[config.mk]
export PLATFORM = asap7
export DESIGN_NAME = interboard_tx
export DESIGN_NICKNAME = d
export VERILOG_FILES = /design/src/rtl/interboard_tx.sv
export SDC_FILE = /design/constraint.sdc
export NUM_CORES = 1
export LEC_CHECK = 0
export BUFFER_PORTS_ARGS = -buffer_cell BUFx2_ASAP7_75t_R
export CAP_MARGIN = 20
export CORE_MARGIN = 1
export CORE_UTILIZATION = 50
export CORNER = BC
export DETAILED_ROUTE_END_ITERATION = 6
export MAX_ROUTING_LAYER = M5
export PLACE_DENSITY = 0.7
export SYNTH_ARGS = -nofsm -noshare
export SYNTH_HDL_FRONTEND = slang
export SYNTH_SLANG_ARGS = --single-unit
[constraint.sdc]
# times in ps, capacitances in fF
create_clock -name clk -period 286 [get_ports clk]
set_input_delay 57.2 -clock clk [delete_from_list [all_inputs] [get_ports clk]]
set_output_delay 57.2 -clock clk [all_outputs]
set_load 3 [all_outputs]
[src/rtl/interboard_tx.sv]
// interboard_tx
// Sends a 24-bit message to the peer board as four 6-bit words using a
// four-phase Request/Ack handshake. Ack is resynchronised to clk, and every
// wait for an Ack edge is bounded by a timeout that aborts the frame.
module interboard_tx #(
  parameter int SETUP_CYCLES   = 2,
  parameter int TIMEOUT_CYCLES = 1000000
) (
  input  logic       clk,
  input  logic       rst,
  input  logic       transmit,
  input  logic       ctrl_en,
  input  logic       ctrl_move_dir,
  input  logic [3:0] ctrl_msg_type,
  input  logic [4:0] ctrl_block_x,
  input  logic [2:0] ctrl_block_y,
  input  logic [5:0] ctrl_card,
  input  logic [2:0] ctrl_sel_len,
  input  logic       ack_in,
  output logic       req_out,
  output logic [5:0] data_out,
  output logic       drive_en,
  output logic       busy,
  output logic       done,
  output logic       err
);

  // The counter serves both the setup delay (at most 15) and the ack timeout.
  // $clog2(N) bits always hold N-1.
  localparam int CNT_W = (TIMEOUT_CYCLES > 16) ? $clog2(TIMEOUT_CYCLES) : 4;
  localparam logic [CNT_W-1:0] SETUP_LAST   = CNT_W'(SETUP_CYCLES - 1);
  localparam logic [CNT_W-1:0] TIMEOUT_LAST = CNT_W'(TIMEOUT_CYCLES - 1);

  typedef enum logic [1:0] {
    S_IDLE,
    S_SETUP,
    S_WAIT_ACK_HI,
    S_WAIT_ACK_LO
  } state_t;

  state_t           r_state, w_state;
  logic [1:0]       r_wi, w_wi;
  logic [CNT_W-1:0] r_cnt, w_cnt;
  logic [23:0]      r_frame, w_frame;
  logic [5:0]       r_data, w_data;
  logic             r_req, w_req;
  logic             r_busy, w_busy;
  logic             r_done, w_done;
  logic             r_err, w_err;
  logic             r_ackMeta, r_ackSync;
  logic [23:0]      w_capture;
  logic [1:0]       w_nextWi;

  assign w_capture = {1'b0, ctrl_en, ctrl_move_dir, ctrl_msg_type,
                      ctrl_block_x, ctrl_block_y, ctrl_card, ctrl_sel_len};
  assign w_nextWi  = r_wi + 2'd1;

  // Word k occupies bits 23-6k down to 18-6k; word 0 is the most significant.
  function automatic logic [5:0] wordSel(input logic [23:0] frame,
                                         input logic [1:0]  idx);
    logic [5:0] word;
    case (idx)
      2'd0:    word = frame[23:18];
      2'd1:    word = frame[17:12];
      2'd2:    word = frame[11:6];
      default: word = frame[5:0];
    endcase
    return word;
  endfunction

  // Two-flop synchronizer bringing the peer's Ack into the clk domain.
  always_ff @(posedge clk or negedge rst) begin
    if (!rst) begin
      r_ackMeta <= 1'b0;
      r_ackSync <= 1'b0;
    end else begin
      r_ackMeta <= ack_in;
      r_ackSync <= r_ackMeta;
    end
  end

  // State register plus every registered output, so the pins never glitch.
  always_ff @(posedge clk or negedge rst) begin
    if (!rst) begin
      r_state <= S_IDLE;
      r_wi    <= 2'd0;
      r_cnt   <= '0;
      r_frame <= 24'd0;
      r_data  <= 6'd0;
      r_req   <= 1'b0;
      r_busy  <= 1'b0;
      r_done  <= 1'b0;
      r_err   <= 1'b0;
    end else begin
      r_state <= w_state;
      r_wi    <= w_wi;
      r_cnt   <= w_cnt;
      r_frame <= w_frame;
      r_data  <= w_data;
      r_req   <= w_req;
      r_busy  <= w_busy;
      r_done  <= w_done;
      r_err   <= w_err;
    end
  end

  // Next-state logic. The counter restarts on every state change. A timeout
  // in either wait state drops Request and the data pins and flags err.
  // Data only changes on capture or on SETUP entry, so it is stable while
  // Request is high and while waiting for Ack to fall.
  always_comb begin
    w_state = r_state;
    w_wi    = r_wi;
    w_cnt   = r_cnt;
    w_frame = r_frame;
    w_data  = r_data;
    w_req   = r_req;
    w_busy  = r_busy;
    w_done  = 1'b0;
    w_err   = 1'b0;
    case (r_state)
      S_IDLE: begin
        if (transmit && !r_done && !r_err) begin
          w_frame = w_capture;
          w_wi    = 2'd0;
          w_data  = wordSel(w_capture, 2'd0);
          w_busy  = 1'b1;
          w_cnt   = '0;
          w_state = S_SETUP;
        end
      end
      S_SETUP: begin
        if (r_cnt == SETUP_LAST) begin
          w_req   = 1'b1;
          w_cnt   = '0;
          w_state = S_WAIT_ACK_HI;
        end else begin
          w_cnt = r_cnt + CNT_W'(1);
        end
      end
      S_WAIT_ACK_HI: begin
        if (r_ackSync) begin
          w_req   = 1'b0;
          w_cnt   = '0;
          w_state = S_WAIT_ACK_LO;
        end else if (r_cnt == TIMEOUT_LAST) begin
          w_req   = 1'b0;
          w_data  = 6'd0;
          w_busy  = 1'b0;
          w_err   = 1'b1;
          w_wi    = 2'd0;
          w_cnt   = '0;
          w_state = S_IDLE;
        end else begin
          w_cnt = r_cnt + CNT_W'(1);
        end
      end
      S_WAIT_ACK_LO: begin
        if (!r_ackSync) begin
          w_cnt = '0;
          if (r_wi != 2'd3) begin
            w_wi    = w_nextWi;
            w_data  = wordSel(r_frame, w_nextWi);
            w_state = S_SETUP;
          end else begin
            w_wi    = 2'd0;
            w_data  = 6'd0;
            w_busy  = 1'b0;
            w_done  = 1'b1;
            w_state = S_IDLE;
          end
        end else if (r_cnt == TIMEOUT_LAST) begin
          w_req   = 1'b0;
          w_data  = 6'd0;
          w_busy  = 1'b0;
          w_err   = 1'b1;
          w_wi    = 2'd0;
          w_cnt   = '0;
          w_state = S_IDLE;
        end else begin
          w_cnt = r_cnt + CNT_W'(1);
        end
      end
      default: begin
        w_state = S_IDLE;
      end
    endcase
  end

  assign req_out  = r_req;
  assign data_out = r_data;
  assign busy     = r_busy;
  assign drive_en = r_busy;
  assign done     = r_done;
  assign err      = r_err;

endmodule
# [Word level (Yosys, flattened, before mapping)]
# Index checks and enable logic that the tools add are counted.
[totals] ff_bits=59 latchBits=0 ramBits=0 rom_bits=0 input_bits=27 out_inout_bits=11 elab_cells=83 memories=0
[classes] addsub=2 multipliers=0 n_div=0 n_lt_le_gt_ge=0 eq_ne=13 n_shift=0 muxes=44 bitwise=0 reduce_logical=13
[ops] operator="two-way mux 20 bit" count=5
[ops] operator="one-hot mux 20 bit (4 select lines)" count=1
[ops] operator="one-hot mux 6 bit (3 select lines)" count=2
[ops] operator="two-way mux 6 bit" count=5
[ops] operator="adder 20 x 1 -> 20 bit, second input constant" count=1
[ops] operator="== test 20 x 1 -> 1 bit, second input constant" count=1
[ops] operator="== test 20 bit, second input constant" count=1
[ops] operator="two-way mux 2 bit" count=10
[ops] operator="two-way mux 1 bit" count=16
[ops] operator="inequality test 2 bit, second input constant" count=5
[ops] operator="one-hot mux 2 bit (4 select lines)" count=1
[ops] operator="== test 2 bit, second input constant" count=3
[ops] operator="one-hot mux 1 bit (3 select lines)" count=2
[ops] operator="one-hot mux 2 bit (3 select lines)" count=1
[ops] operator="AND reduction 3 bit" count=2
[ops] operator="nonzero test 3 bit" count=2
[ops] operator="== test 2 x 1 -> 1 bit, second input constant" count=2
[ops] operator="zero test 2 bit" count=2
[ops] operator="AND reduction 2 bit" count=2
[ops] operator="AND reduction 4 bit" count=1
[ops] operator="inequality test 3 bit, second input constant" count=1
[ops] operator="adder 2 x 1 -> 2 bit, second input constant" count=1
[ops] operator="logical AND 1 bit" count=2
[ops] operator="zero test 1 bit" count=2
[ops] operator="one-hot mux 1 bit (2 select lines)" count=1

# [Longest topological paths before layout]
# Gate-level depths: netlist of the first run.
[depth] word_depth=6 mapped_depth=7 ltp_nobuf=5

# [Worst setup path before layout of the first run]
# OpenSTA, ideal clock, no wires.
[synth_path] path_type="reg-to-reg" startpoint="register r_cnt[3]" endpoint="register r_cnt[19]" setup_ps=14.6 arrival_ps=218.4 required_time_ps=271.4 path_slack_ps=53.0 path_stages_with_launch=7 path_buffers=1 synth_period_minus_slack_ps=233.0 path_cell_list="DFFASRHQNx1 -> OR5x1 -> BUFx3 -> OR4x1 -> OR5x1 -> XOR2x2 -> AND2x2"
[synth_between] elab_chain_cells=4 elab_cells_between_ends=8 cone_classes="add/sub: 1; eq/ne: 2; mux: 5"
[synth_lines] element="start: declaration" line_no="43" rtl="logic [CNT_W-1:0] r_cnt, w_cnt;"
[synth_lines] element="start signal: assignment" line_no="97" rtl="r_cnt <= w_cnt;"
[synth_lines] element="adder 20 x 1 -> 20 bit / == test 20 bit (equally long branches)"
[synth_lines] element="two-way mux 20 bit" line_no="146, 172"
[synth_lines] element="two-way mux 20 bit, on equally long branches" line_no="159, 142"
[synth_lines] element="one-hot mux 20 bit (4 select lines) *" line_no="121" rtl="case (r_state)"
# Mark *: on every way between the ends. The rest lies on a longest branch, timed or not.
# A chain may end at the register's enable or synchronous reset.

# [Worst setup path in the final report of the first run]
[layout_path] startpoint="register r_cnt[1]" endpoint="register r_cnt[19]"
# Same word-level chain as after synthesis.

==> results of run 1 <==
[metrics by stage]
| stage | area [µm²] | power (mW) |
|---|---|---|
| after floorplan | 43.5 | 0.946 |
| after global placement | 47.3 | 1.01 |
| after detailed placement | 47.3 | 1.02 |
| after CTS | 48.2 | 1.18 |
| after global routing | 48.2 | 1.22 |
| final | 48.2 | 1.17 |
[layer usage]
layer  wire, µm  global-route usage  part of all wire  vias up
M1            -                   -                 -     1083
M2          287               0.185              0.41     1538
M3          337               0.144              0.48      162
M4           59              0.0181             0.084       28
M5           20              0.0218             0.028        0
M6            0                   -                 0        0
M7            0                   -                 0        -
[synth_stat cells, drive strengths merged]
library cell / count / area (µm²)
XNOR2: 2 / 0.321
OAI21: 7 / 0.816
AND5: 1 / 0.117
TIEHI: 1 / 0.0437
INV: 28 / 1.22
XOR2: 6 / 0.962
NAND3: 1 / 0.160
AO32: 11 / 1.28
AOI211: 3 / 0.525
NOR2: 10 / 0.875
OR3: 15 / 1.31
OA211: 10 / 1.17
MAJ: 1 / 0.131
AO221: 1 / 0.146
DFFASRHQN: 54 / 20.5
OA31: 1 / 0.219
AND2: 28 / 2.45
AND3: 13 / 1.14
AND4: 4 / 0.408
BUF: 15 / 1.20
AO21: 30 / 2.62
NAND2: 16 / 1.40
OR4: 8 / 0.816
OA21: 4 / 0.408
OR5: 2 / 0.233
OR2: 8 / 0.700
[worst paths after layout]
kind                                      startpoint                endpoint  slack (ps)
worst max-delay path            r_cnt[1]$_DFFE_PN0P_   r_cnt[19]$_DFFE_PN0P_          32
worst min-delay path                          ack_in     r_ackMeta$_DFF_PN0_           8
worst max register to register  r_cnt[1]$_DFFE_PN0P_   r_cnt[19]$_DFFE_PN0P_          32
worst min register to register   r_ackMeta$_DFF_PN0_     r_ackSync$_DFF_PN0_          31
max in group asynchronous                        rst     r_ackMeta$_DFF_PN0_         205
min in group asynchronous                        rst  r_frame[4]$_DFFE_PN0P_          40
[registers in the layout (all words and copies together), names as in the netlist]
register	cells
data_out	6
r_cnt	20
err	1
r_ackSync	1
r_frame	18
req_out	1
busy	1
r_wi	2
done	1
r_state	2
r_ackMeta	1
[cells by family after synthesis]
kind of cell,after synthesis
compound gates,67
xor+xnor,8
fa+ha+maj,1
buf+inv,43
flops,54
other cells,1
simple gates,106
[placed cells by master (no fill, tap or decap)]
cell / count
AND2x2: 28
AND3x1: 13
AND4x1: 4
AND5x1: 1
AO21x1: 30
AO221x1: 1
AO32x1: 11
AOI211x1: 3
BUFx12: 2
BUFx2: 42
BUFx3: 5
DFFASRHQNx1: 54
INVx1: 28
INVx3: 1
MAJx2: 1
NAND2x1: 16
NAND3x1: 1
NOR2x1: 10
OA211x2: 10
OA21x2: 4
OA31x2: 1
OAI21x1: 7
OR2x2: 8
OR3x1: 15
OR4x1: 8
OR5x1: 2
TIEHIx1: 54
XNOR2x2: 2
XOR2x2: 6
[layout make-up]
type | instances | area (µm²) | area share
inverter | 28 | 1.22 | 0.0254
tap | 66 | 1.92 | 0.0399
timing repair buffer | 42 | 3.13 | 0.0650
clock buffer | 7 | 0.831 | 0.0172
sequential | 54 | 20.5 | 0.424
clock inverter | 1 | 0.0729 | 0.00151
tie | 54 | 2.36 | 0.0490
multi-input combinational | 182 | 18.2 | 0.378
[power breakdown]
| part | leakage, nW | total (mW) | switching, mW | internal [mW] |
|---|---|---|---|---|
| registers | 5.94 | 0.438 | 0.0748 | 0.363 |
| logic | 15.4 | 0.571 | 0.279 | 0.292 |
| clock network | 0.723 | 0.165 | 0.0906 | 0.0740 |
| total | 22.1 | 1.17 | 0.445 | 0.729 |
[critical path, cell delays in order, from the launching register on]
cell	delay [ps]
DFFASRHQNx1	59
OR5x1	51
OR4x1	35
OR2x2	22
AO221x1	36
BUFx3	28
AND2x2	19
==> metrics, run 1 <==
Worst Tran Pin Value=178 ps; cts repair resizes=0; Setup violations, final=0; Critical Path RT=328 ps; Worst-path clk slew=36 ps; Hold Path Class=input port to register; vias per std cell=6.48; Worst setup EP type=register; post-synthesis cell type count=28; TritonCTS clock tree=done; I/O Pins=38; adder-cell area share of the yosys netlist=0.00319; Worst-Skew Late Latency=44 ps; Area growth syn-to-layout=17.2%; vias in the first global route=2645; Total GRT Usage=0.0978; H-tree lvl count=2; Post-route DRC=0; PD cells=24300 nW/µm²; max-slew violations=0; die height=11.1 µm; via count=2811; Die Area=123 µm²; Hold WS=8.38 ps; Max-Cap Viols=0; Std-Cell Rows=33; Final nets=394; pin count of the biggest net entering global routing=55; # Post-CTS Setup Buffers=0; core area=80.4 µm²; placed cell count=426; Crit path arrival time=296 ps; Fillers=448; TritonCTS Sinks=54; post-synthesis cell area=41.1 µm²; CP Class=register to register; XOR/XNOR Fraction of Synth Area=0.0312; largest fanout on the critical path=13; largest family of logic cells by synthesized area=simple AND/OR/NAND/NOR gates; Worst Setup Start Kind=register; RSZ-0062 raised after global routing=false; setup ws final=32.5 ps; Synth Area per Inst=0.147 µm²; DR WL/cell=1.62 µm; DR iter-0 viols=123; RePlAce Congestion=0.601; Compound-Gate Fraction of Synth Area=0.175; share of layout cells above drive strength 1=0.299; DRT antenna net count=0; FMAX=3940 MHz; initial cell density of the core=0.512; P_leak=22.1 nW; Fin Clk Skew=5.43 ps; Period Utilization, post-route=0.886; CTS Hold Bufs=0; CTS max path bufs=2; Routed WL=705 µm; synth warn=1; final core utilization=0.600; CTS root buffer=BUFx2; Die Wd=11.1 µm; R2R cell count=6; Cells after Synth=280; TNS Setup=0 ps; Detailed Place HPWL=504 µm; maximum VDD drop=7.60 mV; status=finished, final reports clean; Pre-Repair DR Iteration Count=4; sequential cell area fraction in the yosys report=0.498; Non-Filler Instances=434; total CTS buffers=5; diode count=0; Slew headroom=0.444; first-pass GRT wire length=1.22 mm; Hold Vio Cnt, Final=0; fin crit period=254 ps; Hold Crit Depth=1; simple logic cell fraction of the synthesized area=0.234; total gr overflow=0; FF+latch count, synth=54; IO buf count=37; pre-CTS setup slack=39.0 ps
No activity file was read; power rests on OpenSTA's default activity.
==> run 2, diff against run 1 <==
--- a/config.mk
+++ b/config.mk
@@ -7,12 +7,14 @@
 export LEC_CHECK = 0
 export BUFFER_PORTS_ARGS = -buffer_cell BUFx2_ASAP7_75t_R
 export CAP_MARGIN = 20
+export CELL_PAD_IN_SITES_DETAIL_PLACEMENT = 0
+export CELL_PAD_IN_SITES_GLOBAL_PLACEMENT = 2
 export CORE_MARGIN = 1
-export CORE_UTILIZATION = 50
+export CORE_UTILIZATION = 40
 export CORNER = BC
 export DETAILED_ROUTE_END_ITERATION = 6
 export MAX_ROUTING_LAYER = M5
-export PLACE_DENSITY = 0.7
+export PLACE_DENSITY = 0.8
 export SYNTH_ARGS = -nofsm -noshare
 export SYNTH_HDL_FRONTEND = slang
 export SYNTH_SLANG_ARGS = --single-unit
==> metrics, run 2 (synthesized netlist as in run 1, its figures left out) <==
DRT antenna net count=0; FMAX=3860 MHz; largest fanout on the critical path=12; final core utilization=0.477; via count=2813; Total GRT Usage=0.0839; Post-route DRC=0; min-delay src=ack_in; fin crit period=259 ps; Routed WL=758 µm; CTS max path bufs=2; Pre-Repair DR Iteration Count=4; Non-Filler Instances=441; total gr overflow=0; placed cell count=434; Crit path arrival time=297 ps; RR Endpoint=r_cnt[10]$_DFFE_PN0P_; sequential standard cell area=20.5 µm²; R2R cell count=5; Critical Path RT=324 ps; Worst setup EP type=register; status=finished, final reports clean; Slew headroom=0.419; die height=12.1 µm; footprint of the multi-input gates=18.2 µm²; pin count of the biggest net entering global routing=55; TNS Setup=0 ps; Worst-Skew Late Latency=43 ps; P_leak=21.7 nW; Hold Path Class=input port to register; M2 Routed Length=326 µm; CTS root buffer=BUFx2; RSZ-0062 raised after global routing=false; Final nets=394; I/O Pins=38; Fin Clk Skew=5.13 ps; M4 routed WL=53 µm; core area=101 µm²; Hold Vio Cnt, Final=0; Detailed Place HPWL=533 µm; Fillers=567; diode count=0; Max-Cap Viols=0; Die Area=147 µm²; DR iter-0 viols=84; PD cells=23600 nW/µm²; Area growth syn-to-layout=17.0%; TritonCTS Sinks=54; max reg flops=20; Worst-path clk slew=34 ps; Hold Crit Depth=1; vias in the first global route=2650; total CTS buffers=5; CP Class=register to register; H-tree lvl count=2; Die Wd=12.1 µm; Setup violations, final=0; Worst Tran Pin Value=186 ps; initial cell density of the core=0.408; maximum VDD drop=7.02 mV; Worst Setup Start Kind=register; Most flops, register=r_cnt; IO buf count=37; # Post-CTS Setup Buffers=0; cts repair resizes=0; RePlAce Congestion=0.563; share of layout cells above drive strength 1=0.297; Std-Cell Rows=37; Period Utilization, post-route=0.905; DR WL/cell=1.72 µm; vias per std cell=6.38; R2R Setup Slk=27 ps; TritonCTS clock tree=done; first-pass GRT wire length=1.25 mm; total length of routed M3 wires=358 µm; max-slew violations=0; Hold WS=9.98 ps; Hold Path Sink=r_ackMeta$_DFF_PN0_; CTS Hold Bufs=0; most frequent cells in the layout=DFFASRHQNx1, TIEHIx1, BUFx2; R2R Path Start=r_cnt[1]$_DFFE_PN0P_
-- run 2: worst max path at each step --
stage	startpoint	endpoint
2_1_floorplan	r_cnt[3]$_DFFE_PN0P_	r_cnt[19]$_DFFE_PN0P_
3_3_place_gp	r_cnt[3]$_DFFE_PN0P_	r_cnt[10]$_DFFE_PN0P_
3_5_place_dp	r_cnt[3]$_DFFE_PN0P_	r_cnt[10]$_DFFE_PN0P_
4_1_cts	r_cnt[1]$_DFFE_PN0P_	r_cnt[10]$_DFFE_PN0P_
5_1_grt	r_cnt[1]$_DFFE_PN0P_	r_cnt[10]$_DFFE_PN0P_
6_report	r_cnt[1]$_DFFE_PN0P_	r_cnt[10]$_DFFE_PN0P_
-- run 2: worst max-delay path, stage by stage (launching register included) --
cell and delay, ps:
DFFASRHQNx1 57, OR5x1 51, OR4x1 35, OR2x2 22
AO221x1 45, OA211x2 43
-- run 2: layout make-up --
| class | count | area share |
|---|---|---|
| Sequential cell | 54 | 0.425 |
| Multi-Input combinational cell | 182 | 0.378 |
| Tie cell | 54 | 0.0491 |
| Timing Repair Buffer | 42 | 0.0663 |
| Inverter | 28 | 0.0254 |
| Clock buffer | 7 | 0.0106 |
| Tap cell | 74 | 0.0448 |
-- run 2: power breakdown --
part           switching [mW]  total [mW]  leakage, nW  internal (mW)
Sequential             0.0799       0.443         5.94          0.363
Clock                  0.0837       0.117        0.304         0.0328
Combinational           0.277       0.575         15.5          0.298
-- run 2: stage by stage --
step	worst slack (ps)	cell area (µm²)	power (mW)
CTS	27.8	48.1	1.14
global route	19.7	48.1	1.18
detailed placement	32.8	47.6	1.03
finish	27.1	48.1	1.13
floorplan	53.0	43.5	0.946
global placement	35.3	47.6	1.03
-- run 2: layer usage --
metal,vias up,share of wire,global-route usage
M1,1082,-,-
M2,1573,0.43,0.159
M3,135,0.47,0.125
M4,23,0.070,0.0156
M5,0,0.024,0.0156
M6,0,0,-
M7,-,0,-
==> run 3, diff against run 2 <==
--- a/config.mk
+++ b/config.mk
@@ -14,7 +14,7 @@
 export CORNER = BC
 export DETAILED_ROUTE_END_ITERATION = 6
 export MAX_ROUTING_LAYER = M5
-export PLACE_DENSITY = 0.8
+export PLACE_DENSITY_LB_ADDON = 0.1
 export SYNTH_ARGS = -nofsm -noshare
 export SYNTH_HDL_FRONTEND = slang
 export SYNTH_SLANG_ARGS = --single-unit
==> metrics, run 3 (synthesized netlist as in run 1, its figures left out) <==
Worst Tran Pin Value=184 ps; Max-Cap Viols=0; most frequent cells in the layout=DFFASRHQNx1, TIEHIx1, BUFx2; first-pass GRT wire length=1.28 mm; Combinational Power Share=0.489; FMAX=4040 MHz; sequential standard cell area=20.5 µm²; vias in the first global route=2682; Most flops, register=r_cnt; cell area after layout=48.6 µm²; pre-CTS setup slack=41.9 ps; pin count of the biggest net entering global routing=55; footprint of the multi-input gates=18.2 µm²; Worst-Skew Late Latency=44 ps; Routed WL=765 µm; Detailed Place HPWL=535 µm; Die Wd=12.1 µm; Sequential Power Share=0.377; core area=101 µm²; Fin Clk Skew=5.12 ps; via count=2836; I/O Pins=38; Setup violations, final=0; TritonCTS Sinks=54; Fillers=558; CTS root buffer=BUFx2; cts repair resizes=0; Area after DPL=47.7 µm²; DR WL/cell=1.73 µm; fin crit period=247 ps; Post-route DRC=0; # Post-CTS Setup Buffers=0; P_leak=22.2 nW; die height=12.1 µm; largest fanout on the critical path=8; Hold WS=9.22 ps; IO buf count=37; final core utilization=0.481; R2R cell count=6; CP Class=register to register; Period Utilization, post-route=0.865; TNS Setup=0 ps; clock network power share=0.134; Switch Pwr=0.451 mW; Hold Crit Depth=1; Critical Path RT=321 ps; DR iter-0 viols=59; CTS max path bufs=2; Area growth syn-to-layout=18.0%; Hold Path Sink=r_ackMeta$_DFF_PN0_; Worst setup EP type=register; Worst-path clk slew=37 ps; Crit path arrival time=283 ps; min-delay src=ack_in; DRT antenna net count=0; RePlAce Congestion=0.577; RSZ-0062 raised after global routing=false; Hold Vio Cnt, Final=0; vias per std cell=6.40; max-slew violations=0; Total GRT Usage=0.0866; Worst Setup Start Kind=register; Pint=0.727 mW; RR Endpoint=r_cnt[19]$_DFFE_PN0P_; Pre-Repair DR Iteration Count=4; R2R Setup Slk=39 ps; total gr overflow=0; cells along the critical path=OR5x1 -> BUFx3 -> OR4x1 -> OR5x1 -> XOR2x2 -> AND2x2; PD cells=24300 nW/µm²; Final nets=395; CTS Hold Bufs=0; share of layout cells above drive strength 1=0.301; switching power share of the total=0.383; TritonCTS clock tree=done; slowest CP cell=DFFASRHQNx1; H-tree lvl count=2; Std-Cell Rows=37; Slew headroom=0.424; most frequent CP cell=OR5x1; CP max stage delay=59 ps; total CTS buffers=5; initial cell density of the core=0.408; Die Area=147 µm²; R2R Path Start=r_cnt[1]$_DFFE_PN0P_; maximum VDD drop=6.89 mV; setup ws final=38.5 ps; Hold Path Class=input port to register; max reg flops=20; status=finished, final reports clean; diode count=0
run 3: cell count changes in the layout (fill, tap and decap cells not counted):
| cell | before | now |
|---|---|---|
| BUFx8 | 0 | 1 |
| BUFx12 | 0 | 1 |
| BUFx2 | 44 | 42 |
| INVx4 | 0 | 1 |
| BUFx3 | 4 | 5 |
run 3: cell type report:
| class | count | area share |
|---|---|---|
| flip-flops and latches | 54 | 0.421 |
| clock buffers | 7 | 0.0159 |
| clock inverters | 1 | 0.00180 |
| repair buffers | 43 | 0.0675 |
| multi-input cells | 182 | 0.375 |
| tie cells | 54 | 0.0486 |
| well taps | 74 | 0.0444 |
| inverters | 28 | 0.0252 |
run 3: layer usage:
| metal | GRT usage | wire, µm | up-vias |
|---|---|---|---|
| M7 | - | 0 | - |
| M5 | 0.0206 | 22 | 0 |
| M3 | 0.125 | 339 | 120 |
| M2 | 0.164 | 351 | 1606 |
| M6 | - | 0 | 0 |
| M4 | 0.0180 | 52 | 25 |
| M1 | - | - | 1085 |
run 3: power by group through the flow:
stage	registers, mW	logic, mW	clock network, mW
floorplan	0.413	0.533	0
global placement	0.452	0.576	0
detailed placement	0.453	0.576	0
CTS	0.445	0.578	0.162
global route	0.451	0.606	0.171
finish	0.444	0.576	0.158
run 3: critical path, delay by kind of cell (launching register included):
kind,cells,cell delay (ps)
flops,1,59
buf+inv,1,19
simple gates,4,133
xor+xnor,1,26
run 3: how the worst max path moves through the flow:
stage / from / to / slack (ps) / cells after the start
final: r_cnt[1]$_DFFE_PN0P_ / r_cnt[19]$_DFFE_PN0P_ / 39 / 6
after floorplan: r_cnt[3]$_DFFE_PN0P_ / r_cnt[19]$_DFFE_PN0P_ / 53 / 6
after global placement: r_cnt[3]$_DFFE_PN0P_ / r_cnt[19]$_DFFE_PN0P_ / 43 / 6
after global routing: r_cnt[1]$_DFFE_PN0P_ / r_cnt[19]$_DFFE_PN0P_ / 32 / 6
after CTS: r_cnt[3]$_DFFE_PN0P_ / r_cnt[19]$_DFFE_PN0P_ / 39 / 6
after detailed placement: r_cnt[3]$_DFFE_PN0P_ / r_cnt[19]$_DFFE_PN0P_ / 42 / 6
run 3: metrics by stage:
step / std cells / total power, mW
floorplan: 333 / 0.946
global placement: 435 / 1.03
detailed placement: 435 / 1.03
CTS: 443 / 1.19
global route: 443 / 1.23
finish: 443 / 1.18
